==> src/rtl/src_pkg.sv <==
// src_pkg: opcode/ALU constants, FSM state and instruction-class types for the Mini-SRC controller.
package src_pkg;
  localparam int ALU_OP_W = 4;
  localparam int OPC_W = 5;
  localparam logic [OPC_W-1:0] OP_LD   = 5'b00000;
  localparam logic [OPC_W-1:0] OP_LDI  = 5'b00001;
  localparam logic [OPC_W-1:0] OP_ST   = 5'b00010;
  localparam logic [OPC_W-1:0] OP_ADD  = 5'b00011;
  localparam logic [OPC_W-1:0] OP_SUB  = 5'b00100;
  localparam logic [OPC_W-1:0] OP_AND  = 5'b00101;
  localparam logic [OPC_W-1:0] OP_OR   = 5'b00110;
  localparam logic [OPC_W-1:0] OP_ADDI = 5'b01100;
  localparam logic [OPC_W-1:0] OP_ANDI = 5'b01101;
  localparam logic [OPC_W-1:0] OP_ORI  = 5'b01110;
  localparam logic [OPC_W-1:0] OP_NOP  = 5'b11010;
  localparam logic [OPC_W-1:0] OP_HALT = 5'b11011;
  localparam logic [ALU_OP_W-1:0] ALU_ADD = 4'b0000;
  localparam logic [ALU_OP_W-1:0] ALU_SUB = 4'b0001;
  localparam logic [ALU_OP_W-1:0] ALU_AND = 4'b0010;
  localparam logic [ALU_OP_W-1:0] ALU_OR  = 4'b0011;
  // T0..T7 share bit 3 = 0 so the step index is just the low three bits
  typedef enum logic [3:0] {
    ST_T0 = 4'd0, ST_T1 = 4'd1, ST_T2 = 4'd2, ST_T3 = 4'd3,
    ST_T4 = 4'd4, ST_T5 = 4'd5, ST_T6 = 4'd6, ST_T7 = 4'd7,
    ST_RST = 4'd8, ST_IDLE = 4'd9, ST_HALT = 4'd10
  } state_t;
  typedef enum logic [2:0] {CL_LD, CL_LDI, CL_ST, CL_RTYPE, CL_ITYPE, CL_NOP, CL_HALT} instr_class_t;
endpackage

==> src/rtl/control_unit_if.sv <==
// control_unit_if: IR/stop inputs and all datapath control strobes between controller and datapath.
interface control_unit_if;
  logic [31:0] in_ir;
  logic in_stop;
  logic out_run, out_halted, out_reg_clear;
  logic [src_pkg::ALU_OP_W-1:0] out_alu_opcode;
  logic out_mdr_select, out_inc_pc;
  logic out_gra, out_grb, out_grc, out_ba_read;
  logic out_regfile_read, out_hi_read, out_lo_read, out_z_hi_read, out_z_lo_read;
  logic out_pc_read, out_mdr_read, out_inport_read, out_c_read, out_mem_read;
  logic out_regfile_write, out_hi_write, out_lo_write, out_z_write, out_pc_write, out_mdr_write;
  logic out_ir_write, out_y_write, out_mar_write, out_mem_write, out_outport_write;
  modport master (
    input in_ir, in_stop,
    output out_run, out_halted, out_reg_clear, out_alu_opcode, out_mdr_select, out_inc_pc,
    output out_gra, out_grb, out_grc, out_ba_read,
    output out_regfile_read, out_hi_read, out_lo_read, out_z_hi_read, out_z_lo_read,
    output out_pc_read, out_mdr_read, out_inport_read, out_c_read, out_mem_read,
    output out_regfile_write, out_hi_write, out_lo_write, out_z_write, out_pc_write, out_mdr_write,
    output out_ir_write, out_y_write, out_mar_write, out_mem_write, out_outport_write
  );
  modport slave (
    output in_ir, in_stop,
    input out_run, out_halted, out_reg_clear, out_alu_opcode, out_mdr_select, out_inc_pc,
    input out_gra, out_grb, out_grc, out_ba_read,
    input out_regfile_read, out_hi_read, out_lo_read, out_z_hi_read, out_z_lo_read,
    input out_pc_read, out_mdr_read, out_inport_read, out_c_read, out_mem_read,
    input out_regfile_write, out_hi_write, out_lo_write, out_z_write, out_pc_write, out_mdr_write,
    input out_ir_write, out_y_write, out_mar_write, out_mem_write, out_outport_write
  );
endinterface

==> src/rtl/control_unit_decode.sv <==
// opcode_decode: maps an opcode to its instruction class, ALU operation and final execute step.
module opcode_decode
  import src_pkg::*;
(
  input  logic [OPC_W-1:0]    opcode,
  output instr_class_t        cls,
  output logic [ALU_OP_W-1:0] alu_op,
  output logic [2:0]          last_step
);
  always_comb begin
    cls = CL_NOP;
    alu_op = ALU_ADD;
    case (opcode)
      OP_LD:   cls = CL_LD;
      OP_LDI:  cls = CL_LDI;
      OP_ST:   cls = CL_ST;
      OP_ADD:  cls = CL_RTYPE;
      OP_SUB:  begin cls = CL_RTYPE; alu_op = ALU_SUB; end
      OP_AND:  begin cls = CL_RTYPE; alu_op = ALU_AND; end
      OP_OR:   begin cls = CL_RTYPE; alu_op = ALU_OR; end
      OP_ADDI: cls = CL_ITYPE;
      OP_ANDI: begin cls = CL_ITYPE; alu_op = ALU_AND; end
      OP_ORI:  begin cls = CL_ITYPE; alu_op = ALU_OR; end
      OP_HALT: cls = CL_HALT;
      default: cls = CL_NOP;
    endcase
    last_step = (cls == CL_LD || cls == CL_ST) ? 3'd7
              : (cls == CL_LDI || cls == CL_RTYPE || cls == CL_ITYPE) ? 3'd5 : 3'd3;
  end
endmodule

==> src/rtl/control_unit.sv <==
// control_unit: hardwired fetch/execute sequencer driving every Mini-SRC control strobe.
module control_unit
  import src_pkg::*;
(
  input logic clk,
  input logic in_reset,
  control_unit_if.master bus
);
  state_t state_q, state_d;
  instr_class_t cls;
  logic [ALU_OP_W-1:0] alu_op;
  logic [2:0] last_step, step;
  logic in_t, at_last, mem_cls, is_ld, is_st, is_r;
  opcode_decode u_dec (.opcode(bus.in_ir[31:27]), .cls(cls), .alu_op(alu_op), .last_step(last_step));
  assign in_t = !state_q[3];
  assign step = state_q[2:0];
  assign at_last = in_t && step == last_step;
  assign is_ld = cls == CL_LD;
  assign is_st = cls == CL_ST;
  assign is_r = cls == CL_RTYPE;
  assign mem_cls = is_ld || is_st || cls == CL_LDI;
  always_ff @(posedge clk) state_q <= in_reset ? ST_RST : state_d;
  always_comb begin
    state_d = ST_RST;
    case (state_q)
      ST_RST, ST_IDLE: state_d = bus.in_stop ? ST_IDLE : ST_T0;
      ST_HALT: state_d = ST_HALT;
      ST_T0, ST_T1, ST_T2, ST_T3, ST_T4, ST_T5, ST_T6, ST_T7:
        state_d = !at_last ? state_t'(state_q + 4'd1)
                : cls == CL_HALT ? ST_HALT
                : bus.in_stop ? ST_IDLE : ST_T0;
      default: state_d = ST_RST;
    endcase
  end
  always_comb begin
    bus.out_run = in_t;
    bus.out_halted = state_q == ST_HALT;
    bus.out_reg_clear = state_q == ST_RST;
    bus.out_alu_opcode = ALU_ADD;
    bus.out_mdr_select = 1'b0;
    bus.out_inc_pc = 1'b0;
    bus.out_gra = 1'b0;
    bus.out_grb = 1'b0;
    bus.out_grc = 1'b0;
    bus.out_ba_read = 1'b0;
    bus.out_regfile_read = 1'b0;
    bus.out_hi_read = 1'b0;
    bus.out_lo_read = 1'b0;
    bus.out_z_hi_read = 1'b0;
    bus.out_z_lo_read = 1'b0;
    bus.out_pc_read = 1'b0;
    bus.out_mdr_read = 1'b0;
    bus.out_inport_read = 1'b0;
    bus.out_c_read = 1'b0;
    bus.out_mem_read = 1'b0;
    bus.out_regfile_write = 1'b0;
    bus.out_hi_write = 1'b0;
    bus.out_lo_write = 1'b0;
    bus.out_z_write = 1'b0;
    bus.out_pc_write = 1'b0;
    bus.out_mdr_write = 1'b0;
    bus.out_ir_write = 1'b0;
    bus.out_y_write = 1'b0;
    bus.out_mar_write = 1'b0;
    bus.out_mem_write = 1'b0;
    bus.out_outport_write = 1'b0;
    if (in_t) begin
      case (step)
        3'd0: begin
          bus.out_pc_read = 1'b1;
          bus.out_mar_write = 1'b1;
          bus.out_inc_pc = 1'b1;
          bus.out_pc_write = 1'b1;
          bus.out_mem_read = 1'b1;
        end
        3'd1: begin
          bus.out_mdr_select = 1'b1;
          bus.out_mdr_write = 1'b1;
        end
        3'd2: begin
          bus.out_mdr_read = 1'b1;
          bus.out_ir_write = 1'b1;
        end
        // nop/halt/undefined end here with no strobes
        3'd3: if (cls != CL_NOP && cls != CL_HALT) begin
          bus.out_grb = 1'b1;
          bus.out_y_write = 1'b1;
          bus.out_ba_read = mem_cls;
          bus.out_regfile_read = !mem_cls;
        end
        3'd4: begin
          bus.out_z_write = 1'b1;
          bus.out_alu_opcode = alu_op;
          bus.out_grc = is_r;
          bus.out_regfile_read = is_r;
          bus.out_c_read = !is_r;
        end
        3'd5: begin
          bus.out_z_lo_read = 1'b1;
          bus.out_mar_write = is_ld || is_st;
          bus.out_mem_read = is_ld;
          bus.out_gra = !(is_ld || is_st);
          bus.out_regfile_write = !(is_ld || is_st);
        end
        3'd6: begin
          bus.out_mdr_write = 1'b1;
          bus.out_mdr_select = is_ld;
          bus.out_gra = is_st;
          bus.out_regfile_read = is_st;
        end
        default: begin
          bus.out_mdr_read = is_ld;
          bus.out_gra = is_ld;
          bus.out_regfile_write = is_ld;
          bus.out_mem_write = is_st;
        end
      endcase
    end
  end
endmodule

==> src/flat_wrapper.sv <==
// flat-port wrapper written by rule: the top's interface ports become plain ports
module control_unit_flat import src_pkg::*;
  (clk, in_reset, bus_in_ir, bus_in_stop, bus_out_run, bus_out_halted, bus_out_reg_clear, bus_out_alu_opcode, bus_out_mdr_select, bus_out_inc_pc, bus_out_gra, bus_out_grb, bus_out_grc, bus_out_ba_read, bus_out_regfile_read, bus_out_hi_read, bus_out_lo_read, bus_out_z_hi_read, bus_out_z_lo_read, bus_out_pc_read, bus_out_mdr_read, bus_out_inport_read, bus_out_c_read, bus_out_mem_read, bus_out_regfile_write, bus_out_hi_write, bus_out_lo_write, bus_out_z_write, bus_out_pc_write, bus_out_mdr_write, bus_out_ir_write, bus_out_y_write, bus_out_mar_write, bus_out_mem_write, bus_out_outport_write);
  control_unit_if bus_i ();
  input logic clk;
  input logic in_reset;
  input wire logic [$bits(bus_i.in_ir)-1:0] bus_in_ir;
  input wire logic [$bits(bus_i.in_stop)-1:0] bus_in_stop;
  output wire logic [$bits(bus_i.out_run)-1:0] bus_out_run;
  output wire logic [$bits(bus_i.out_halted)-1:0] bus_out_halted;
  output wire logic [$bits(bus_i.out_reg_clear)-1:0] bus_out_reg_clear;
  output wire logic [$bits(bus_i.out_alu_opcode)-1:0] bus_out_alu_opcode;
  output wire logic [$bits(bus_i.out_mdr_select)-1:0] bus_out_mdr_select;
  output wire logic [$bits(bus_i.out_inc_pc)-1:0] bus_out_inc_pc;
  output wire logic [$bits(bus_i.out_gra)-1:0] bus_out_gra;
  output wire logic [$bits(bus_i.out_grb)-1:0] bus_out_grb;
  output wire logic [$bits(bus_i.out_grc)-1:0] bus_out_grc;
  output wire logic [$bits(bus_i.out_ba_read)-1:0] bus_out_ba_read;
  output wire logic [$bits(bus_i.out_regfile_read)-1:0] bus_out_regfile_read;
  output wire logic [$bits(bus_i.out_hi_read)-1:0] bus_out_hi_read;
  output wire logic [$bits(bus_i.out_lo_read)-1:0] bus_out_lo_read;
  output wire logic [$bits(bus_i.out_z_hi_read)-1:0] bus_out_z_hi_read;
  output wire logic [$bits(bus_i.out_z_lo_read)-1:0] bus_out_z_lo_read;
  output wire logic [$bits(bus_i.out_pc_read)-1:0] bus_out_pc_read;
  output wire logic [$bits(bus_i.out_mdr_read)-1:0] bus_out_mdr_read;
  output wire logic [$bits(bus_i.out_inport_read)-1:0] bus_out_inport_read;
  output wire logic [$bits(bus_i.out_c_read)-1:0] bus_out_c_read;
  output wire logic [$bits(bus_i.out_mem_read)-1:0] bus_out_mem_read;
  output wire logic [$bits(bus_i.out_regfile_write)-1:0] bus_out_regfile_write;
  output wire logic [$bits(bus_i.out_hi_write)-1:0] bus_out_hi_write;
  output wire logic [$bits(bus_i.out_lo_write)-1:0] bus_out_lo_write;
  output wire logic [$bits(bus_i.out_z_write)-1:0] bus_out_z_write;
  output wire logic [$bits(bus_i.out_pc_write)-1:0] bus_out_pc_write;
  output wire logic [$bits(bus_i.out_mdr_write)-1:0] bus_out_mdr_write;
  output wire logic [$bits(bus_i.out_ir_write)-1:0] bus_out_ir_write;
  output wire logic [$bits(bus_i.out_y_write)-1:0] bus_out_y_write;
  output wire logic [$bits(bus_i.out_mar_write)-1:0] bus_out_mar_write;
  output wire logic [$bits(bus_i.out_mem_write)-1:0] bus_out_mem_write;
  output wire logic [$bits(bus_i.out_outport_write)-1:0] bus_out_outport_write;
  assign bus_i.in_ir = bus_in_ir;
  assign bus_i.in_stop = bus_in_stop;
  assign bus_out_run = bus_i.out_run;
  assign bus_out_halted = bus_i.out_halted;
  assign bus_out_reg_clear = bus_i.out_reg_clear;
  assign bus_out_alu_opcode = bus_i.out_alu_opcode;
  assign bus_out_mdr_select = bus_i.out_mdr_select;
  assign bus_out_inc_pc = bus_i.out_inc_pc;
  assign bus_out_gra = bus_i.out_gra;
  assign bus_out_grb = bus_i.out_grb;
  assign bus_out_grc = bus_i.out_grc;
  assign bus_out_ba_read = bus_i.out_ba_read;
  assign bus_out_regfile_read = bus_i.out_regfile_read;
  assign bus_out_hi_read = bus_i.out_hi_read;
  assign bus_out_lo_read = bus_i.out_lo_read;
  assign bus_out_z_hi_read = bus_i.out_z_hi_read;
  assign bus_out_z_lo_read = bus_i.out_z_lo_read;
  assign bus_out_pc_read = bus_i.out_pc_read;
  assign bus_out_mdr_read = bus_i.out_mdr_read;
  assign bus_out_inport_read = bus_i.out_inport_read;
  assign bus_out_c_read = bus_i.out_c_read;
  assign bus_out_mem_read = bus_i.out_mem_read;
  assign bus_out_regfile_write = bus_i.out_regfile_write;
  assign bus_out_hi_write = bus_i.out_hi_write;
  assign bus_out_lo_write = bus_i.out_lo_write;
  assign bus_out_z_write = bus_i.out_z_write;
  assign bus_out_pc_write = bus_i.out_pc_write;
  assign bus_out_mdr_write = bus_i.out_mdr_write;
  assign bus_out_ir_write = bus_i.out_ir_write;
  assign bus_out_y_write = bus_i.out_y_write;
  assign bus_out_mar_write = bus_i.out_mar_write;
  assign bus_out_mem_write = bus_i.out_mem_write;
  assign bus_out_outport_write = bus_i.out_outport_write;
  control_unit u_core (.clk(clk), .in_reset(in_reset), .bus(bus_i));
endmodule
==> config.mk <==
export PLATFORM = ihp-sg13g2
export DESIGN_NAME = control_unit_flat
export DESIGN_NICKNAME = d
export VERILOG_FILES = /design/src/rtl/src_pkg.sv /design/src/rtl/control_unit_if.sv /design/src/rtl/control_unit_decode.sv /design/src/rtl/control_unit.sv /design/src/flat_wrapper.sv
export SDC_FILE = /design/constraint.sdc
export NUM_CORES = 1
export LEC_CHECK = 0
export BUFFER_PORTS_ARGS = -buffer_cell sg13g2_buf_2
export CAP_MARGIN = 20
export CORE_AREA = 20 20 83 86
export CTS_CLUSTER_DIAMETER = 40
export DETAILED_ROUTE_END_ITERATION = 6
export DIE_AREA = 0 0 103 106
export PLACE_DENSITY = 0.73
export SETUP_SLACK_MARGIN = 0.3
export SLEW_MARGIN = 30
export SYNTH_ARGS = -nofsm -noshare
export SYNTH_HDL_FRONTEND = slang
export SYNTH_SLANG_ARGS = --single-unit
==> constraint.sdc <==
create_clock -name clk -period 1.7 [get_ports clk]
set_clock_uncertainty 0.1 [all_clocks]
set_input_delay 0.255 -clock clk [delete_from_list [all_inputs] [get_ports clk]]
set_output_delay 0.255 -clock clk [all_outputs]
set_load 0.02 [all_outputs]
# Word level (Yosys, flattened, before mapping)
# Index checks and enable logic that the tools add are counted.
[word_totals]
register_bits = 4
output_inout_bits = 34
[op_classes]
addsub = 1
eq_ne = 34
muxes = 47
reduce_logical = 25
[op_table]
columns = ["op", "count"]
rows = [
  ["2-to-1 mux 1 bit", 30],
  ["one-hot mux 3 bit (6 select lines)", 1],
  ["== test 4 x 3 -> 1 bit (second input constant)", 4],
  ["2-to-1 mux 4 bit", 4],
  ["== test 3 bit (second input constant)", 5],
  ["== test 5 x 3 -> 1 bit (second input constant)", 3],
  ["== test 5 x 4 -> 1 bit (second input constant)", 3],
  ["== test 3 x 2 -> 1 bit (second input constant)", 4],
  ["== test 4 bit (second input constant)", 3],
  ["one-hot mux 4 bit (3 select lines)", 1],
  ["OR reduction 6 bit", 2],
  ["== test 5 x 2 -> 1 bit (second input constant)", 2],
  ["one-hot mux 1 bit (2 select lines)", 5],
  ["== test 4 x 2 -> 1 bit (second input constant)", 2],
  ["OR reduction 2 bit", 4],
  ["OR reduction 8 bit", 1],
  ["OR reduction 7 bit", 1],
  ["== test 3 x 1 -> 1 bit (second input constant)", 2],
  ["logical NOT 3 bit", 2],
  ["2-to-1 mux 3 bit", 2],
  ["inequality test 3 bit (second input constant)", 2],
  ["one-hot mux 1 bit (3 select lines)", 2],
  ["one-hot mux 2 bit (3 select lines)", 1],
  ["== test 5 x 1 -> 1 bit (second input constant)", 1],
  ["13 further kinds", 20],
]

# Longest topological paths before layout
[logic_depth]
ltp_word = 12
depth_mapped = 6
depth_no_buf = 5

# By module
# Synthesis repeated with hierarchy kept, for this count alone.
[unflattened]
hier_cells = 146
hier_area_um2 = 1574.7
[by_module_without_submodules]
columns = ["mod", "n_inst", "cells_each", "area_per_inst_um2", "seq_area_each_um2"]
rows = [
  ["control_unit", 1, 117, 1275.4, 196.0],
  ["opcode_decode", 1, 29, 299.3, 0.0],
]

# Least setup slack after synthesis
# OpenSTA, ideal clock, no wires.
[synth_path]
path_kind = "input to output"
start = "input port bus_in_ir[29]"
end = "output port bus_out_mdr_read"
t_arrival_ns = 0.951
path_slack_ns = 0.394
path_stages = 6
path_cell_list = "buf_8 -> or3_1 -> nor2_2 -> nand4_1 -> o21ai_1 -> and3_1"
[synth_via]
elab_chain_len = 6
[synth_rtl]
columns = ["element", "line_no", "rtl"]
rows = [
  ["start: declaration", "flat_wrapper.sv:7", "input wire logic [$bits(bus_i.in_ir)-1:0] bus_in_ir;"],
  ["== test 5 x 3 -> 1 bit (tied with other cells)", "control_unit_decode.sv:13", "case (opcode)"],
  ["OR reduction 4 bit (no source line) / OR reduction 3 bit (equally long branches)", "--", ""],
  ["one-hot mux 3 bit (6 select lines) *", "control_unit_decode.sv:13", ""],
  ["logical NOT 3 bit *", "control_unit.sv:18", "assign is_ld = cls == CL_LD;"],
  ["one-hot mux 1 bit (2 select lines) *", "control_unit.sv:68", "case (step)"],
  ["2-to-1 mux 1 bit *", "control_unit.sv:67", "if (in_t) begin"],
  ["end: declaration", "flat_wrapper.sv:25", "output wire logic [$bits(bus_i.out_mdr_read)-1:0] bus_out_mdr_read;"],
]
# Every way passes the cells marked *; elsewhere a longest branch is shown, timed or not.

# Worst setup path after layout
[layout_path]
start = "register u_core.state_q[2]"
end = "output port bus_out_regfile_read"
[layout_via]
elab_chain_len = 3
[layout_rtl]
columns = ["element", "line_no", "rtl"]
rows = [
  ["start: declaration", "control_unit.sv:9", "state_t state_q, state_d;"],
  ["start signal: assignment", "control_unit.sv:22", "always_ff @(posedge clk) state_q <= in_reset ? ST_RST : state_d;"],
  ["== test 3 bit / == test 3 x 2 -> 1 bit (equally long branches)", "control_unit.sv:68", ""],
  ["one-hot mux 1 bit (3 select lines) *", "control_unit.sv:68", ""],
  ["2-to-1 mux 1 bit *", "control_unit.sv:67", ""],
  ["end: declaration", "flat_wrapper.sv:19", "output wire logic [$bits(bus_i.out_regfile_read)-1:0] bus_out_regfile_read;"],
]
# Marks and branches as above.

==> results.md <==
- Dividing the detail-routed via count by the number of cells gives about 5.7.
- The proportion of power drawn by flip-flops and latches is 32.6%.
- The setup TNS is 0 ns.
- The number of buffers inserted during clock tree synthesis is 3.
- Counting every sink on the clock net gives 4.
- The endpoint class of the critical path is a primary output.
- The worst setup path is launched from a flop.
- Global routing consumed, over all layers together, a little under 5% of the routing resources.
- The die is ~100 um wide.
- The critical path goes through buf_2, nor2_2, buf_1, and4_1, o21ai_1, o21ai_1, buf_2.
- The post-route Metal2 wirelength is between 2 and 2.5 mm.
- The number of antenna cells inserted is 0.
- Setup violations remaining at the end of the flow were counted as 0.
- The post-synthesis cell area is 1530 um2.
- Max-cap violations in this run came to 0.
- The hold-fix buffer count after cts is 0.
- The routed design uses between 1.5 and 2 mm of Metal3 wire.
- The analysis attributes to net switching a power of roughly 200 uW.
- The length in cells of the worst reg-to-reg path is 6.
- The post-route netlist has 29.0% of its cells at a drive strength greater than 1.
- Counting the fill cells in the layout gives approximately 240.
- The slowest stage of the critical path belongs to the cell dfrbpq_2.
- The remaining antenna violation count after routing is 0.
- The detailed placer's ending HPWL is approximately 3.2 mm.
- Routability-driven placement finished with a final weighted congestion of ~0.55.
- Power spread over the standard cell area amounts to approximately 260 nW/um2.
- The worst setup path is of the flop to primary output kind.
- The global-route track usage on Metal2 is 13.5%.
- On the worst path, the slowest cell contributes a delay of about 0.19 ns.
- The per-instance average area after synthesis is around 11 um2.
- The number of max-fanout violations in the final report is 0.
- In the synthesized netlist the dominant register cell turns out to be dfrbpq_1.
- The sequential-to-total area share from yosys stat is between 10% and 20%.
- The clock tree root buffer cell is buf_2.
- Counting along the longest clock path gives a buffer depth of 2.
- The instance count on the critical path is 7.
- The routed length on Metal4 is 220 um.
- The TritonCTS clock tree is done.
- For this block, the initial DRC count from the detailed router was a little over 70.
- The H-tree depth is 1.
- Wires add up to 4.16 mm.
- In the layout the commonest cells are buf_2 (34), buf_1 (18), nand2_1 (12), o21ai_1 (11).
- The unique cell type count in the Yosys netlist is 34.
- After detailed routing, the number of remaining DRC violations is 0.
- The core region area is approximately 3800 um2.
- The run finished with clean final reports.
- The fmax is roughly 0.70 GHz.
- The transition at the pin with the smallest max-transition slack is between 0.2 and 0.25 ns.
- At the worst endpoint, the arrival time is 1.08 ns.
- The register with the most flip-flops in the final layout is u_core.state_q.
- For this run the aggregate overflow at the end of global routing stands at 0.
- Global routing used 0% of the available Metal4 tracks.
- The total buffers and inverters traversed by the critical path is 3.
- The max-slew violation count is 0.
- The worst slew margin relative to its limit is between 90% and 100%.
- The number of flip-flops under the largest register name is 4.
- The worst path uses 84.2% of the clock period.
- The cell leakage power is about 0.12 uW.
- The wire length of the first global-routing pass is 6.14 mm.
- The most common cell after layout, fill and taps aside is buf_2.
- In this run the critical register-to-register path is launched from u_core.state_q[1]$_SDFF_PP0_.
- between 60 and 70 I/O pins were placed.
- The share of total power dissipated in the clock network is between 10 and 15%.
- The clock period could shrink to 1.43 ns.
- Net switching is 39.9% of the power.
- The initialized floorplan defines 16 standard-cell rows.
- The clock network latency to the later pin of the worst-skew pair is between 0.1 and 0.15 ns.
- The required time of the worst setup path is 1.34 ns.
- After detailed routing, the average wire length per cell comes to ~22 um.
- The number of vias in the routed layout is ~1100.
- Total power for the finished layout comes to approximately 500 uW.
- The kind of path behind the tightest hold check is primary input to flop.
- Tracing the worst setup path back leads to its startpoint at u_core.state_q[2]$_SDFF_PP0_.
- The flip-flop and latch count after synthesis is 4.
- The area growth from synthesis to layout is 28.0%.
- The Metal3 track utilization from global routing is 7.27%.
- Combinational logic is responsible for between 50% and 60% of the overall power.
- The worst hold path passes through 2 cells.
- Across all register-to-register paths, the minimum setup slack is between 0.5 and 0.6 ns.
- The die outline height is 106 um.
- The net total in the final layout is between 200 and 250.
- The internal power of the cells totals between 300 and 400 uW.
- Once the floorplan was initialized, standard cells occupied about two fifths of the core.
- Setup repair after global routing could not meet its margin everywhere.
- The count of synthesis-stage warnings from yosys is 1.
- The count of mapped cells out of synthesis is around 140.
- After clock tree synthesis, the clock-pin slew on the worst setup and hold paths is about 0.030 ns.
- Along the worst path, the maximum fanout reaches 8.
- The worst supply voltage drop on vdd is ~0.0031 V.
- In this design, the largest share of critical-path delay is due to buffers and inverters.
- The largest net degree at the start of global routing is 9.
- The number of antenna violations at the first check in global routing is 0.
- The number of global-route vias before repair was roughly 960.
- Tap insertion was completed with 0 tapcells.
- The most heavily used metal layer in global routing is Metal2.
- The number of buffer cells added on primary ports is 32.
- The full die area is around 11000 um2.
- In this run the most critical hold path is launched from in_reset.
- The total count of hold-check failures in the final report is 0.
- The first-pass iteration count of the detailed router is 4.
- The largest registers in the layout are u_core.state_q: 4 flops.
-- cell families (layout without fill, tap and decap cells) --
logic type	Yosys count	in the layout	share of synthesized area, %
flops	4	4	12.8
buf+inv	31	67	20.9
xor+xnor	4	4	3.80
other cells	2	13	0.949
compound gates	25	25	16.4
simple gates	72	72	44.0
mux	1	1	1.19
-- per-layer routing --
layer / share of wire (%) / vias up
Metal4: 5.3 / 0
Metal1: - / 536
Metal5: 0 / -
Metal3: 44 / 41
Metal2: 51 / 486
-- synthesized netlist by cell type, drive strengths merged (3+ instances only) --
cell	number	share of area (%)
o21ai	11	6.5
nor2b	12	7.1
or2	3	1.8
nor2	9	4.5
a22oi	4	2.8
xnor2	3	2.8
and3	5	4.2
and2	6	3.6
a21o	3	2.5
dfrbpq	4	13
nand3	4	2.4
a21oi	6	3.6
nor3	4	2.4
nand4	4	2.8
nand2	15	7.4
buf	21	17
inv	10	3.6
-- through the flow --
stage / util, % / worst slack (ns) / std cells / cell area [um2] / hold slack (ns)
after global routing: 51.9 / 0.175 / 186 / 1960 / 0.158
after floorplan: - / 0.394 / 150 / 1610 / 0.208
after detailed placement: 45.2 / 0.246 / 171 / 1710 / 0.300
after CTS: 47.7 / 0.300 / 178 / 1800 / 0.158
final: 51.9 / 0.269 / 186 / 1960 / 0.162
after global placement: 45.2 / 0.267 / 171 / 1710 / 0.301
-- worst register-to-register path: stages, from the launching register on --
cell,delay [ns]
dfrbpq_2,0.22
buf_1,0.15
or3_1,0.18
a21oi_1,0.12
and2_1,0.13
nand3_1,0.08
and3_1,0.08
-- power groups by stage --
stage	Combinational, uW	Sequential, uW	Clock (uW)
4_1_cts	263	165	57.8
6_report	289	167	55.6
3_3_place_gp	244	160	0
5_1_grt	310	169	65.2
2_1_floorplan	208	149	0
3_5_place_dp	249	160	0
-- final timing paths --
kind	endpoint
worst max register to register	u_core.state_q[3]$_SDFF_PP1_
worst min-delay path	u_core.state_q[0]$_SDFF_PP0_
worst max-delay path	bus_out_regfile_read
worst min register to register	u_core.state_q[1]$_SDFF_PP0_
-- layout make-up --
type / count / area (um2) / area share (%)
clock buffers: 3 / 27.2 / 1.39
inverters: 10 / 54.4 / 2.78
multi-input cells: 102 / 1040 / 52.9
flip-flops and latches: 4 / 203 / 10.4
tie cells: 13 / 94.3 / 4.82
repair buffers: 54 / 543 / 27.7
-- what timing repair did --
item,in CTS,in global routing
setup endpoints to repair,5,12
gates cloned,0,0
setup buffers,4,8
resized for setup,11,13
pin swaps,2,12
(Power assumes the default switching activity.)
